## config.mk

```make
export PLATFORM = asap7
export DESIGN_NAME = biu_arbiter_flat
export DESIGN_NICKNAME = d
export VERILOG_FILES = /design/src/rtl/biu_arb_pkg.sv /design/src/rtl/biu_master_if.sv /design/src/rtl/biu_arbiter_rr_picker.sv /design/src/rtl/biu_arbiter.sv /design/src/flat_wrapper.sv
export SDC_FILE = /design/constraint.sdc
export NUM_CORES = 1
export LEC_CHECK = 0
export BUFFER_PORTS_ARGS = -buffer_cell BUFx2_ASAP7_75t_R
export CORE_MARGIN = 0.5
export CORE_UTILIZATION = 40
export CORNER = BC
export CTS_CLUSTER_DIAMETER = 5
export DETAILED_ROUTE_END_ITERATION = 7
export PLACE_DENSITY = 0.83
export SETUP_SLACK_MARGIN = 15.0
export SLEW_MARGIN = 5
export SYNTH_ARGS = -nofsm -noshare
export SYNTH_HDL_FRONTEND = slang
export SYNTH_HIERARCHICAL = 1
export SYNTH_MINIMUM_KEEP_SIZE = 0
export SYNTH_SLANG_ARGS = --single-unit
```

## constraint.sdc

```tcl
# times in ps, capacitances in fF
create_clock -name clk -period 280 [get_ports clk]
set_clock_uncertainty 10 [all_clocks]
set_input_delay 42 -clock clk [delete_from_list [all_inputs] [get_ports clk]]
set_output_delay 42 -clock clk [all_outputs]
set_load 2 [all_outputs]
```

## src/rtl/biu_arb_pkg.sv

```systemverilog
// biu_arb_pkg: shared types for the BIU round-robin arbiter.
// Holds the arbiter FSM state encoding.
package biu_arb_pkg;

  typedef enum logic [1:0] {
    IDLE    = 2'd0,
    ISSUE   = 2'd1,
    WAIT_RD = 2'd2,
    DONE    = 2'd3
  } biu_arb_state_t;

endpackage

```

## src/rtl/biu_master_if.sv

```systemverilog
// biu_master_if: en/busy handshake port of the bus interface unit.
// The device modport is the side that issues requests into the BIU.
interface biu_master_if #(
  parameter int ADDR_WIDTH = 32,
  parameter int DATA_WIDTH = 32
) ();

  logic                  en;
  logic                  rnw;
  logic [ADDR_WIDTH-1:0] address;
  logic [DATA_WIDTH-1:0] data_out;
  logic [DATA_WIDTH-1:0] data_in;
  logic                  busy;
  logic                  data_valid;

  modport device (
    output en,
    output rnw,
    output address,
    output data_out,
    input  data_in,
    input  busy,
    input  data_valid
  );

  modport host (
    input  en,
    input  rnw,
    input  address,
    input  data_out,
    output data_in,
    output busy,
    output data_valid
  );

endinterface

```

## src/rtl/biu_arbiter_rr_picker.sv

```systemverilog
// rr_picker: combinational round-robin winner selection.
// Rotate so the search starts after last_gnt, find-first, un-rotate.
module rr_picker #(
  parameter int NUM_REQ = 4
) (
  input  logic [NUM_REQ-1:0]         req_i,
  input  logic [$clog2(NUM_REQ)-1:0] last_gnt_i,
  output logic                       any_req_o,
  output logic [$clog2(NUM_REQ)-1:0] winner_o
);

  localparam int IW = $clog2(NUM_REQ);
  localparam int SW = IW + 1;

  logic [IW-1:0]        start;
  logic [2*NUM_REQ-1:0] dbl;
  logic [NUM_REQ-1:0]   rot;
  logic [IW-1:0]        off;
  logic                 found;
  logic [SW-1:0]        sum;

  assign any_req_o = |req_i;

  // rotate, pick lowest set bit, map the offset back to a requester index
  always_comb begin
    start = '0;
    if (last_gnt_i != IW'(NUM_REQ - 1)) begin
      start = last_gnt_i + IW'(1);
    end
    dbl   = {req_i, req_i} >> start;
    rot   = dbl[NUM_REQ-1:0];
    off   = '0;
    found = 1'b0;
    for (int i = 0; i < NUM_REQ; i++) begin
      if (!found && rot[i]) begin
        off   = IW'(i);
        found = 1'b1;
      end
    end
    sum = {1'b0, start} + {1'b0, off};
    if (sum >= SW'(NUM_REQ)) begin
      sum = sum - SW'(NUM_REQ);
    end
    winner_o = sum[IW-1:0];
  end

endmodule

```

## src/rtl/biu_arbiter.sv

```systemverilog
// biu_arbiter: round-robin sharing of one BIU between NUM_REQ masters.
// One transaction in flight; read timeout returns all-ones with err.
module biu_arbiter
  import biu_arb_pkg::*;
#(
  parameter int NUM_REQ    = 4,
  parameter int ADDR_WIDTH = 32,
  parameter int DATA_WIDTH = 32,
  parameter int RD_TIMEOUT = 255
) (
  input  logic                                clk,
  input  logic                                n_rst,
  input  logic [NUM_REQ-1:0]                  req_en,
  input  logic [NUM_REQ-1:0]                  req_rnw,
  input  logic [NUM_REQ-1:0][ADDR_WIDTH-1:0]  req_address,
  input  logic [NUM_REQ-1:0][DATA_WIDTH-1:0]  req_data,
  output logic [NUM_REQ-1:0]                  req_ack,
  output logic [DATA_WIDTH-1:0]               req_rd_data,
  output logic                                req_err,
  output logic [$clog2(NUM_REQ)-1:0]          gnt_id,
  biu_master_if.device                        biu
);

  localparam int IW = $clog2(NUM_REQ);
  localparam int TW = $clog2(RD_TIMEOUT + 1);
  localparam logic [TW-1:0] TMO_LAST = TW'(RD_TIMEOUT - 1);
  localparam logic [TW-1:0] TMO_MAX  = TW'(RD_TIMEOUT);

  biu_arb_state_t        state_q;
  logic [ADDR_WIDTH-1:0] addr_q;
  logic [DATA_WIDTH-1:0] data_q;
  logic                  rnw_q;
  logic                  en_q;
  logic [IW-1:0]         gnt_q;
  logic [IW-1:0]         last_q;
  logic [TW-1:0]         tmo_q;
  logic [NUM_REQ-1:0]    ack_q;
  logic [DATA_WIDTH-1:0] rd_data_q;
  logic                  err_q;

  logic                  any_req;
  logic [IW-1:0]         win;
  logic [NUM_REQ-1:0]    ack_d;

  rr_picker #(
    .NUM_REQ(NUM_REQ)
  ) u_picker (
    .req_i     (req_en),
    .last_gnt_i(last_q),
    .any_req_o (any_req),
    .winner_o  (win)
  );

  // one-hot ack pattern for the current grant
  always_comb begin
    ack_d        = '0;
    ack_d[gnt_q] = 1'b1;
  end

  // arbiter FSM with holding registers and registered outputs
  always_ff @(posedge clk or negedge n_rst) begin
    if (!n_rst) begin
      state_q   <= IDLE;
      addr_q    <= '0;
      data_q    <= '0;
      rnw_q     <= 1'b0;
      en_q      <= 1'b0;
      gnt_q     <= '0;
      last_q    <= IW'(NUM_REQ - 1);
      tmo_q     <= '0;
      ack_q     <= '0;
      rd_data_q <= '0;
      err_q     <= 1'b0;
    end else begin
      ack_q <= '0;
      unique case (state_q)
        IDLE: begin
          if (any_req) begin
            addr_q  <= req_address[win];
            data_q  <= req_data[win];
            rnw_q   <= req_rnw[win];
            gnt_q   <= win;
            last_q  <= win;
            en_q    <= 1'b1;
            state_q <= ISSUE;
          end
        end
        ISSUE: begin
          if (!biu.busy) begin
            en_q <= 1'b0;
            if (rnw_q) begin
              tmo_q   <= '0;
              state_q <= WAIT_RD;
            end else begin
              err_q   <= 1'b0;
              ack_q   <= ack_d;
              state_q <= DONE;
            end
          end
        end
        WAIT_RD: begin
          if (biu.data_valid) begin
            rd_data_q <= biu.data_in;
            err_q     <= 1'b0;
            ack_q     <= ack_d;
            state_q   <= DONE;
          end else if (tmo_q == TMO_LAST) begin
            rd_data_q <= '1;
            err_q     <= 1'b1;
            ack_q     <= ack_d;
            state_q   <= DONE;
          end else if (tmo_q != TMO_MAX) begin
            tmo_q <= tmo_q + TW'(1);
          end
        end
        DONE: begin
          state_q <= IDLE;
        end
      endcase
    end
  end

  assign biu.en       = en_q;
  assign biu.rnw      = rnw_q;
  assign biu.address  = addr_q;
  assign biu.data_out = data_q;

  assign req_ack     = ack_q;
  assign req_rd_data = rd_data_q;
  assign req_err     = err_q;
  assign gnt_id      = gnt_q;

endmodule

```

## src/flat_wrapper.sv

```systemverilog
// flat-port wrapper written by rule: the top's interface ports become plain ports
module biu_arbiter_flat import biu_arb_pkg::*;
#(
  parameter int NUM_REQ    = 4,
  parameter int ADDR_WIDTH = 32,
  parameter int DATA_WIDTH = 32,
  parameter int RD_TIMEOUT = 255
)
  (clk, n_rst, req_en, req_rnw, req_address, req_data, req_ack, req_rd_data, req_err, gnt_id, biu_en, biu_rnw, biu_address, biu_data_out, biu_data_in, biu_busy, biu_data_valid);
  biu_master_if #(.ADDR_WIDTH(ADDR_WIDTH), .DATA_WIDTH(DATA_WIDTH)) biu_i ();
  input  logic clk;
  input  logic n_rst;
  input  logic [NUM_REQ-1:0] req_en;
  input  logic [NUM_REQ-1:0] req_rnw;
  input  logic [NUM_REQ-1:0][ADDR_WIDTH-1:0] req_address;
  input  logic [NUM_REQ-1:0][DATA_WIDTH-1:0] req_data;
  output logic [NUM_REQ-1:0] req_ack;
  output logic [DATA_WIDTH-1:0] req_rd_data;
  output logic req_err;
  output logic [$clog2(NUM_REQ)-1:0] gnt_id;
  output wire logic [$bits(biu_i.en)-1:0] biu_en;
  output wire logic [$bits(biu_i.rnw)-1:0] biu_rnw;
  output wire logic [$bits(biu_i.address)-1:0] biu_address;
  output wire logic [$bits(biu_i.data_out)-1:0] biu_data_out;
  input wire logic [$bits(biu_i.data_in)-1:0] biu_data_in;
  input wire logic [$bits(biu_i.busy)-1:0] biu_busy;
  input wire logic [$bits(biu_i.data_valid)-1:0] biu_data_valid;
  assign biu_en = biu_i.en;
  assign biu_rnw = biu_i.rnw;
  assign biu_address = biu_i.address;
  assign biu_data_out = biu_i.data_out;
  assign biu_i.data_in = biu_data_in;
  assign biu_i.busy = biu_busy;
  assign biu_i.data_valid = biu_data_valid;
  biu_arbiter #(.NUM_REQ(NUM_REQ), .ADDR_WIDTH(ADDR_WIDTH), .DATA_WIDTH(DATA_WIDTH), .RD_TIMEOUT(RD_TIMEOUT)) u_core (.clk(clk), .n_rst(n_rst), .req_en(req_en), .req_rnw(req_rnw), .req_address(req_address), .req_data(req_data), .req_ack(req_ack), .req_rd_data(req_rd_data), .req_err(req_err), .gnt_id(gnt_id), .biu(biu_i));
endmodule
```

==> reports/metrics.csv, run 1 <==
stage,metric,value,unit
detailed_routing,drc,0,
die,die_w,18.05,um
critical_path,crit_chain,"INVx1, INVx1, OA21x2, AO21x1, AO22x2, BUFx6f, BUFx6f, NAND2x1, OA211x2, OAI21x1, OA21x2",
grt,gr-usage-all-layers,0.1185,
critical_path,crit_family,compound AO/OA/AOI/OAI gates,
critical_path,worst_setup_path_end_kind,flip-flop,
critical_path,r2r-start,u_core/last_q[0],
placed_design,place.gp.congestion,0.5924,
logic_synthesis,avgSynthCellArea,0.1193,um^2
placed_design,dp_hpwl,2383,um
final_layout,postLayoutCoreUtil,0.5774,
critical_path,cp.arrival,299,ps
clocking,cts_tree,done,
final_layout,mostFrequentLayoutCells,"475 x BUFx2, 283 x INVx1, 137 x NAND2x1",
detailed_routing,drtIter0Drc,258,
detailed_routing,via_count,11080,
final_layout,layout_commonest_cell,BUFx2,
pwr,p_total,4.930,mW
critical_path,cp-endpoint,u_core/biu.data_out[2],
status,status,finished clean,
sta,finalSetupViolations,0,
die,fp.dieH,18.05,um
critical_path,worst-path-stages,11,
detailed_routing,wl_per_cell,1.909,um
final_layout,drive_above_1_share,0.4882,
final_layout,fillers,1373,
clocking,htree_levels,4,
die,initial_core_util,0.4095,
sta,rsz0062_at_grt,yes,
critical_path,cp_slowest_cell,DFFASRHQNx1,
grt,grt.overflow.total,0,
critical_path,r2r_setup_slack,18,ps
clocking,numCtsBuffers,17,
die,io_pins,405,
final_layout,syn2layout_area_growth,40.98,%
die,rows,62,
critical_path,path_class,reg2reg,
critical_path,path_buf_inv,4,
min_path,hp-class,in2reg,
detailed_routing,drtPass1Iterations,4,
sta,fin_setup_tns,0,ps
critical_path,worstRegToRegCells,11,
final_layout,antenna_cells,0,
sta,slew_violations,0,
critical_path,cp_max_fo,18,
job,cap_violations,0,
final_layout,fin_nets,1852,
logic_synthesis,postSynthCellCount,974,
sta,worstMarginPinSlew,99.49,ps
detailed_routing,avgViaCountPerCell,6.559,
sta,finalHoldViolCount,0,
logic_synthesis,synth_area,116.2,um^2
detailed_routing,ant_nets,0,
grt,grt_pass1_wl,4949,um
clocking,clock_path_buffers,2,
pwr,ir_drop,8912,uV
logic_synthesis,synth_cell_type_count,34,
clocking,clock_sinks,117,
final_layout,multi_input_area,53.60,um^2
clocking,clockRootBuffer,BUFx4,
die,coreArea,283.8,um^2
placed_design,pre_cts_slack,19.03,ps
critical_path,timing.critical_path.from,u_core/last_q[0],
logic_synthesis,yosysWarningCount,34,
die,die_area,325.7,um^2
logic_synthesis,ys_seq_area_frac,0.3815,
critical_path,crit_path_start_kind,flip-flop,
sta,period_share,0.9364,
pwr,p_leak,85.66,nW
detailed_routing,wl,3224,um
clocking,path_clk_slew,12,ps
pwr,powerDensity,30080,nW/um^2
placed_design,io_buffers,404,
logic_synthesis,synth-seq-cells,117,
sta,max_freq,3814,MHz
final_layout,regArea,44.35,um^2
grt,grt_pass1_vias,10770,
critical_path,worstPathRequired,317,ps
grt,grt_max_degree,61,
sta,relSlewSlack,0.6891,
clocking,insertion_delay,63,ps
critical_path,max_stage_delay,43,ps
sta,setup_ws,17.82,ps
critical_path,reg2reg_to,u_core/biu.data_out[2],
sta,fin_crit,262.2,ps
==> layout make-up <==
cell class              instances  area share
clock buffers                  19     0.02144
clock inverters                13    0.008541
inverters                     286     0.07660
multi-input cells             500      0.3270
flip-flops and latches        117      0.2706
well taps                     124     0.02206
tie cells                     117     0.03123
repair buffers                513      0.2424
==> worst min-delay path: stages <==
cell     delay, ps
BUFx2           10
BUFx2           13
OR3x1           15
NAND2x1          7
==> logic make-up after synthesis <==
logic type	count (synthesis)	synth area share
flops	117	0.3815
buf+inv	356	0.1580
xor+xnor	1	0.001380
compound gates	330	0.3297
other cells	1	0.0003763
simple gates	169	0.1289
==> metal layers <==
layer  track usage  part of all wire  routed length [um]
M4         0.04973              0.13                 409
M2          0.2450              0.33                1055
M3          0.2391              0.48                1553
M7               0                 0                   0
M6               0                 0                   0
M5         0.04901             0.064                 205
==> state kept, by name, indices dropped and copies added, names as in the netlist <==
register,cells
u_core/biu.address,32
u_core/last_q,2
u_core/req_err,1
u_core/gnt_id,2
u_core/tmo_q,8
u_core/req_ack,4
u_core/biu.rnw,1
u_core/biu.en,1
u_core/biu.data_out,32
u_core/req_rd_data,32
u_core/state_q,2
==> how the worst min path moves through the flow <==
| stage | to | slack (ps) | start | depth (start not counted) |
|---|---|---|---|---|
| global route | u_core/state_q[0] | 0.9 | biu_busy | 3 |
| floorplan | u_core/last_q[0] | 6 | n_rst | 0 |
| finish | u_core/state_q[1] | 5 | biu_busy | 4 |
| detailed placement | u_core/req_rd_data[26] | 28 | u_core/req_rd_data[26] | 1 |
| CTS | u_core/state_q[1] | 3 | biu_busy | 4 |
| global placement | u_core/req_rd_data[3] | 28 | u_core/req_rd_data[3] | 1 |
==> report_power, final <==
part | switching, mW | internal [mW]
Clock | 0.307 | 0.377
Combinational | 1.53 | 1.49
Sequential | 0.159 | 1.08
==> repair_timing <==
item                                    in CTS  in global routing
gates resized for setup                      3                  6
pin swaps                                    0                 11
endpoints found under the setup margin      17                 55
hold endpoints to repair                    73                  0
hold buffers                                70                  0
setup buffers                                0                  2
==> synth_stat cells <==
master       number  area [um^2]
BUFx4f            1       0.1166
OAI21x1          74        8.631
OR4x1             3       0.3062
BUFx6f            8        1.166
BUFx2            56        4.082
NAND2x1         137        11.98
OR2x2             5       0.4374
INVx2             2       0.1166
OA211x2         132        15.40
BUFx5             1       0.1166
OR2x4             1       0.1166
AND3x1            7       0.6124
OA31x2            1       0.2187
INVx1           284        12.42
OA21x2           68        6.940
AO21x1           13        1.137
OR3x4             1       0.1312
TIEHIx1           1      0.04374
AO33x2            1       0.1458
AND2x2            2       0.1750
AO32x1            1       0.1166
AO22x2            1       0.1458
AOI21x1           3       0.3499
OR3x1             9       0.7873
NAND2x2           1       0.1458
AOI22x1          33        4.811
XOR2x2            1       0.1604
DFFASRHQNx1     117        44.35
OA22x2            1       0.1458
OAI22x1           1       0.1458
AO221x1           1       0.1458
BUFx3             4       0.3499
NOR2x1            1      0.08748
AND4x1            2       0.2041
==> stage by stage <==
step	std cells	hold WS (ps)	instance area (um^2)
after detailed placement	1585	28.35	153.3
after CTS	1687	2.694	163.4
after global placement	1585	28.04	153.3
after global routing	1689	0.9049	163.9
final	1689	4.936	163.9
after floorplan	1090	6.208	121.3
Power figures use the tool's default switching activity.
==> run 2: changes to the inputs <==
==> constraint.sdc (replaced) <==
# times in ps, capacitances in fF
create_clock -name clk -period 280 [get_ports clk]
set_clock_uncertainty 10 [all_clocks]
set_input_delay 28 -clock clk [delete_from_list [all_inputs] [get_ports clk]]
set_output_delay 28 -clock clk [all_outputs]
set_load 2 [all_outputs]
==> run 2 against run 1 <==
Worst hold slack worse by 1.8 ps. Clock power is 7.9% higher. Core utilization is 7.8 points higher. Register-to-register slack worse by 17 ps. Sequential power hardly changed. Worst setup slack worse by 17 ps. Via count is 14% higher. First-iteration DRC count is 2.3% higher. Critical path type unchanged. Largest power group unchanged. Highest routed layer unchanged.
==> reports/metrics.csv, run 2 (synthesis results as in run 1) <==
stage,metric,value,unit
clocking,insertion_delay,62,ps
clocking,path_clk_slew,12,ps
final_layout,fillers,1140,
clocking,cts_tree,done,
sta,rsz0062_at_grt,no,
critical_path,crit_path_start_kind,flip-flop,
grt,grt_pass1_wl,5836,um
die,initial_core_util,0.4095,
sta,period_share,0.9966,
detailed_routing,ant_nets,0,
die,coreArea,283.8,um^2
critical_path,max_stage_delay,46,ps
final_layout,drive_above_1_share,0.5709,
clocking,clock_path_buffers,2,
sta,relSlewSlack,0.4810,
die,die_area,325.7,um^2
pwr,powerDensity,27610,nW/um^2
final_layout,fin_nets,2149,
die,io_pins,405,
final_layout,final_cells,1986,
critical_path,timing.critical_path.mode_cell,OA211x2,
critical_path,worstPathRequired,316,ps
job,cap_violations,0,
sta,worstMarginPinSlew,166.1,ps
clocking,clock_sinks,117,
sta,slew_violations,0,
die,rows,62,
grt,gr-usage-all-layers,0.1404,
clocking,clockRootBuffer,BUFx4,
critical_path,cp.arrival,315,ps
detailed_routing,wl_per_cell,1.980,um
detailed_routing,drtPass1Iterations,4,
placed_design,dp_hpwl,2384,um
grt,grt_max_degree,71,
detailed_routing,drtIter0Drc,264,
clocking,htree_levels,4,
critical_path,path_class,reg2reg,
critical_path,cp_slowest_cell,OA211x2,
placed_design,placed_cells,1578,
critical_path,crit_family,compound AO/OA/AOI/OAI gates,
final_layout,layout_commonest_cell,BUFx2,
final_layout,syn2layout_area_growth,59.90,%
sta,fin_crit,279.0,ps
grt,grt.overflow.total,0,
final_layout,antenna_cells,0,
clocking,numCtsBuffers,17,
placed_design,place.gp.congestion,0.5927,
detailed_routing,via_count,12670,
sta,finalHoldViolCount,0,
detailed_routing,drc,0,
critical_path,cp_max_fo,37,
final_layout,mostFrequentLayoutCells,"772 x BUFx2, 281 x INVx1, 137 x NAND2x1",
detailed_routing,avgViaCountPerCell,6.382,
sta,max_freq,3584,MHz
sta,fin_setup_tns,0,ps
detailed_routing,wl,3933,um
die,die_w,18.05,um
status,status,finished clean,
die,fp.dieH,18.05,um
critical_path,worst_setup_path_end_kind,flip-flop,
pwr,p_leak,98.97,nW
sta,finalSetupViolations,0,
grt,grt_pass1_vias,12450,
placed_design,io_buffers,404,
min_path,hp-class,in2reg,
critical_path,crit_chain,"INVx1, XOR2x2, AO21x1, OA211x2, INVx2, BUFx6f, OA211x2, OAI21x1, OA21x2",
critical_path,path_buf_inv,3,
pwr,ir_drop,8772,uV
## run 2: routing by layer
| metal | up-vias | track usage | wire length (um) |
|---|---|---|---|
| M7 | - | 0 | 0 |
| M6 | 0 | 0 | 0 |
| M5 | 0 | 0.04799 | 222 |
| M4 | 295 | 0.04924 | 530 |
| M3 | 1244 | 0.3068 | 2022 |
| M2 | 6393 | 0.2799 | 1157 |
| M1 | 4742 | - | - |
## run 2: final cells by class
class	instances	area (um^2)	share of cell area
clock buffer	20	4.010	0.02157
sequential	117	44.35	0.2386
inverter	286	12.58	0.06769
clock inverter	12	1.312	0.007059
timing repair buffer	810	61.29	0.3298
tie	117	5.118	0.02753
tap	124	3.616	0.01945
multi-input combinational	500	53.60	0.2883
## run 2: metrics by stage
step                      hold slack [ps]  utilization  setup slack (ps)  power (mW)  instance area [um^2]
final                               3.125       0.6549            0.9622       5.132                 185.9
after global routing                1.155       0.6549             3.868       5.277                 185.9
after CTS                          -6.516       0.6383             15.56       4.989                 181.2
after detailed placement            17.41       0.5364             10.15       4.142                 152.2
after global placement              17.16       0.5364             14.38       4.099                 152.2
after floorplan                    -7.792            -             13.80       3.540                 121.3
## run 2: worst reg2reg max path: stages (launching register included)
cell and delay (ps):
DFFASRHQNx1 43, INVx1 17, XOR2x2 27, AO21x1 11
OA211x2 25, INVx2 16, BUFx6f 24, OA211x2 66
OAI21x1 9, OA21x2 16
## run 2: where the power goes
group / switching (mW) / internal, mW / total, mW
logic: 1.60 / 1.56 / 3.15
clock network: 0.310 / 0.428 / 0.738
registers: 0.165 / 1.08 / 1.24
total: 2.07 / 3.06 / 5.13
## run 2: timing repair
action	4_1_cts	5_1_grt
hold buffers	323	46
endpoints found under the setup margin	37	65
setup buffers	0	7
pin swaps	0	4
gates resized for setup	3	18
endpoints found under the hold margin	221	46
## run 2: path summary, 6_finish.rpt
check,start,endpoint,slack (ps),depth (start not counted)
worst max-delay path,u_core/last_q[0],u_core/biu.address[5],1,9
min in group asynchronous,n_rst,u_core/biu.address[6],7,6
worst min register to register,u_core/req_rd_data[27],u_core/req_rd_data[27],29,1
worst max register to register,u_core/last_q[0],u_core/biu.address[5],1,9
max in group asynchronous,n_rst,u_core/biu.data_out[10],166,7
worst min-delay path,biu_busy,u_core/state_q[1],3,5
==> run 3: changes to the inputs <==
- CORE_UTILIZATION: 40 -> 35
- PLACE_DENSITY: 0.83 -> 0.73
- SYNTH_HIERARCHICAL: 1 -> default
- SYNTH_MINIMUM_KEEP_SIZE: 0 -> default
==> run 3 against run 2 <==
Global-route usage fell by 1.9 points. Design area up 24%. Highest routed layer unchanged. The flow now finishes with violations (negative hold slack). Worst hold slack lost 5.7 ps. Final cell count grew 12%. Combinational power grew 15%. First-iteration DRC count up 42%. Fmax up 6.3%. Die area is 53% higher. Non-clock buffer count rose by 79. Area after synthesis up 37%.
==> reports/metrics.csv, run 3 <==
stage,metric,value,unit
status,status,"finished, violations left",
status,violations,negative hold slack,
grt,gr-usage-all-layers,0.1219,
critical_path,timing.critical_path.from,u_core.last_q[1],
die,initial_core_util,0.3558,
sta,fin_crit,262.5,ps
final_layout,final_cells,2225,
final_layout,mostFrequentLayoutCells,"842 x BUFx2, 150 x INVx1, 133 x AND2x2, 133 x OA21x2",
die,io_pins,405,
grt,grt_pass1_wl,7725,um
detailed_routing,drtIter0Drc,374,
detailed_routing,wl_per_cell,2.356,um
pwr,p_seq_frac,0.237,
clocking,path_clk_slew,13,ps
critical_path,r2r_setup_slack,18,ps
logic_synthesis,yosysWarningCount,1,
logic_synthesis,synth_area_leaders,"DFFASRHQNx1 28%, AO31x2 10%, AO211x2 9.5%",
placed_design,io_buffers,404,
clocking,clock_path_buffers,2,
final_layout,drive_above_1_share,0.6762,
sta,max_freq,3810,MHz
critical_path,cp.arrival,301,ps
sta,finalHoldViolCount,13,
logic_synthesis,ys_seq_area_frac,0.2789,
logic_synthesis,avgSynthCellArea,0.1371,um^2
die,die_w,22.31,um
sta,slew_violations,0,
placed_design,place.gp.congestion,0.5943,
placed_design,dp_hpwl,3466,um
grt,grt_pass1_vias,14830,
final_layout,antenna_cells,0,
final_layout,postLayoutCoreUtil,0.5158,
placed_design,placed_cells,1749,
die,coreArea,446.9,um^2
pwr,ir_drop,11360,uV
critical_path,path_class,reg2reg,
critical_path,worstRegToRegCells,7,
logic_synthesis,postSynthCellCount,1160,
pwr,power_switching,2.331,mW
critical_path,reg2reg_to,u_core.biu.data_out[1],
detailed_routing,avgViaCountPerCell,7.169,
critical_path,cp_max_fo,37,
logic_synthesis,synth_top_area_share,0.2789,
pwr,powerDensity,24660,nW/um^2
placed_design,place_area,192.8,um^2
pwr,p_int,3.353,mW
pwr,p_leak,126.4,nW
sta,rsz0062_at_grt,no,
logic_synthesis,synth-seq-cells,117,
sta,finalSetupViolations,0,
grt,grt_max_degree,100,
logic_synthesis,synthArstFlopShare,1.000,
clocking,cts_tree,done,
logic_synthesis,synth_cell_type_count,35,
final_layout,final_area,230.5,um^2
clocking,clock_sinks,117,
logic_synthesis,yosys.area.top_type,DFFASRHQNx1,
sta,relSlewSlack,0.5000,
grt,grt.overflow.total,0,
detailed_routing,via_count,15950,
min_path,hp-class,in2reg,
final_layout,layout_commonest_cell,BUFx2,
pwr,comb_power_share,0.635,
sta,fin_setup_tns,0,ps
clocking,insertion_delay,67,ps
die,die_area,497.9,um^2
detailed_routing,drc,0,
sta,period_share,0.9374,
job,cap_violations,0,
pwr,pwr-share-clk,0.128,
sta,hold_slack,-2.622,ps
clocking,htree_levels,4,
final_layout,fin_nets,2357,
logic_synthesis,synth_top_cells_by_count,"151 x INVx1, 133 x AND2x2, 133 x OA21x2",
critical_path,worstPathRequired,319,ps
critical_path,r2r-start,u_core.last_q[1],
logic_synthesis,synth_most_common_cell,INVx1,
detailed_routing,wl,5243,um
final_layout,syn2layout_area_growth,44.97,%
die,fp.dieH,22.31,um
clocking,numCtsBuffers,17,
critical_path,cp-endpoint,u_core.biu.data_out[1],
die,rows,78,
clocking,clockRootBuffer,BUFx4,
sta,worstMarginPinSlew,160.0,ps
detailed_routing,drtPass1Iterations,4,
critical_path,crit_path_start_kind,flip-flop,
logic_synthesis,synth-main-ff-cell,DFFASRHQNx1,
pwr,netSwitchingFraction,0.4101,
logic_synthesis,synth_area,159.0,um^2
detailed_routing,ant_nets,0,
critical_path,worst_setup_path_end_kind,flip-flop,
==> run 3: changes by cell type in the layout (fill, tap and decap cells not counted), moves of 65 or more <==
| cell | previous run | this run |
|---|---|---|
| BUFx2 | 772 | 842 |
| OAI21x1 | 74 | 4 |
| INVx1 | 281 | 150 |
| AO211x2 | 0 | 65 |
| AO221x1 | 1 | 66 |
| AO31x2 | 0 | 68 |
| OA21x2 | 68 | 133 |
| AND2x2 | 2 | 133 |
| AND3x1 | 6 | 77 |
| OA211x2 | 132 | 66 |
| NAND2x1 | 137 | 68 |
==> run 3: worst max-delay path, cell delays in order (launching register included) <==
cell	delay, ps
DFFASRHQNx1	42
BUFx6f	18
BUFx3	29
NAND2x2	22
BUFx6f	22
AO31x2	29
OA211x2	18
BUFx2	13
==> run 3: final cells by class <==
type / instances / area [um^2]
inverter: 151 / 6.634
multi-input combinational: 764 / 97.39
timing repair buffer: 889 / 67.36
tie: 117 / 5.118
sequential: 117 / 44.35
fill: 1914 / 216.4
clock buffer: 19 / 3.776
clock inverter: 12 / 1.327
tap: 156 / 4.549
==> run 3: cell families (layout without fill, tap and decap cells) <==
kind of cell           Yosys count  in the layout  synth area share
and+or+nand+nor                308            308            0.1732
buffers and inverters          278           1071            0.1089
AOI/OAI and AO/OA              456            456            0.4387
DFF                            117            117            0.2789
other                            1            117         0.0002751
==> run 3: power by group through the flow <==
stage / clock [mW] / combinational, mW / sequential, mW
floorplan: 0 / 2.70 / 1.29
global placement: 0 / 3.26 / 1.36
detailed placement: 0 / 3.28 / 1.37
CTS: 0.729 / 3.50 / 1.35
global route: 0.756 / 3.75 / 1.36
finish: 0.728 / 3.61 / 1.35
==> run 3: how the worst min path moves through the flow <==
stage | startpoint | endpoint | slack (ps) | cells past startpoint
floorplan | n_rst | u_core.last_q[0] | -8 | 0
global placement | n_rst | u_core.req_rd_data[29] | 25 | 1
CTS | req_data[72] | u_core.biu.data_out[8] | -17 | 3
detailed placement | n_rst | u_core.req_rd_data[29] | 26 | 1
global route | req_address[2] | u_core.biu.address[2] | -6 | 4
finish | req_address[19] | u_core.biu.address[19] | -3 | 4
==> run 3: layer usage <==
metal | vias up | share of wire | track usage | wire (um)
M3 | 1374 | 0.49 | 0.2521 | 2589
M1 | 5827 | - | - | -
M6 | 0 | 0 | 0.0001259 | 0
M4 | 308 | 0.12 | 0.03840 | 622
M2 | 8442 | 0.34 | 0.2647 | 1770
M5 | 0 | 0.050 | 0.03885 | 260
M7 | - | 0 | 0.001008 | 0
==> run 3: through the flow <==
| stage | setup WS (ps) | power (mW) | hold slack [ps] |
|---|---|---|---|
| floorplan | 58.31 | 3.991 | -7.792 |
| global placement | 28.22 | 4.615 | 24.53 |
| detailed placement | 24.82 | 4.647 | 25.82 |
| CTS | 18.08 | 5.583 | -16.98 |
| global route | 12.12 | 5.863 | -5.777 |
| finish | 17.53 | 5.683 | -2.622 |
==> run 3: timing repair <==
| item | in CTS | in global routing |
|---|---|---|
| setup buffers | 0 | 6 |
| setup endpoints to repair | 0 | 81 |
| hold endpoints to repair | 134 | 52 |
| hold buffers | 357 | 82 |
| resized for setup | 0 | 0 |
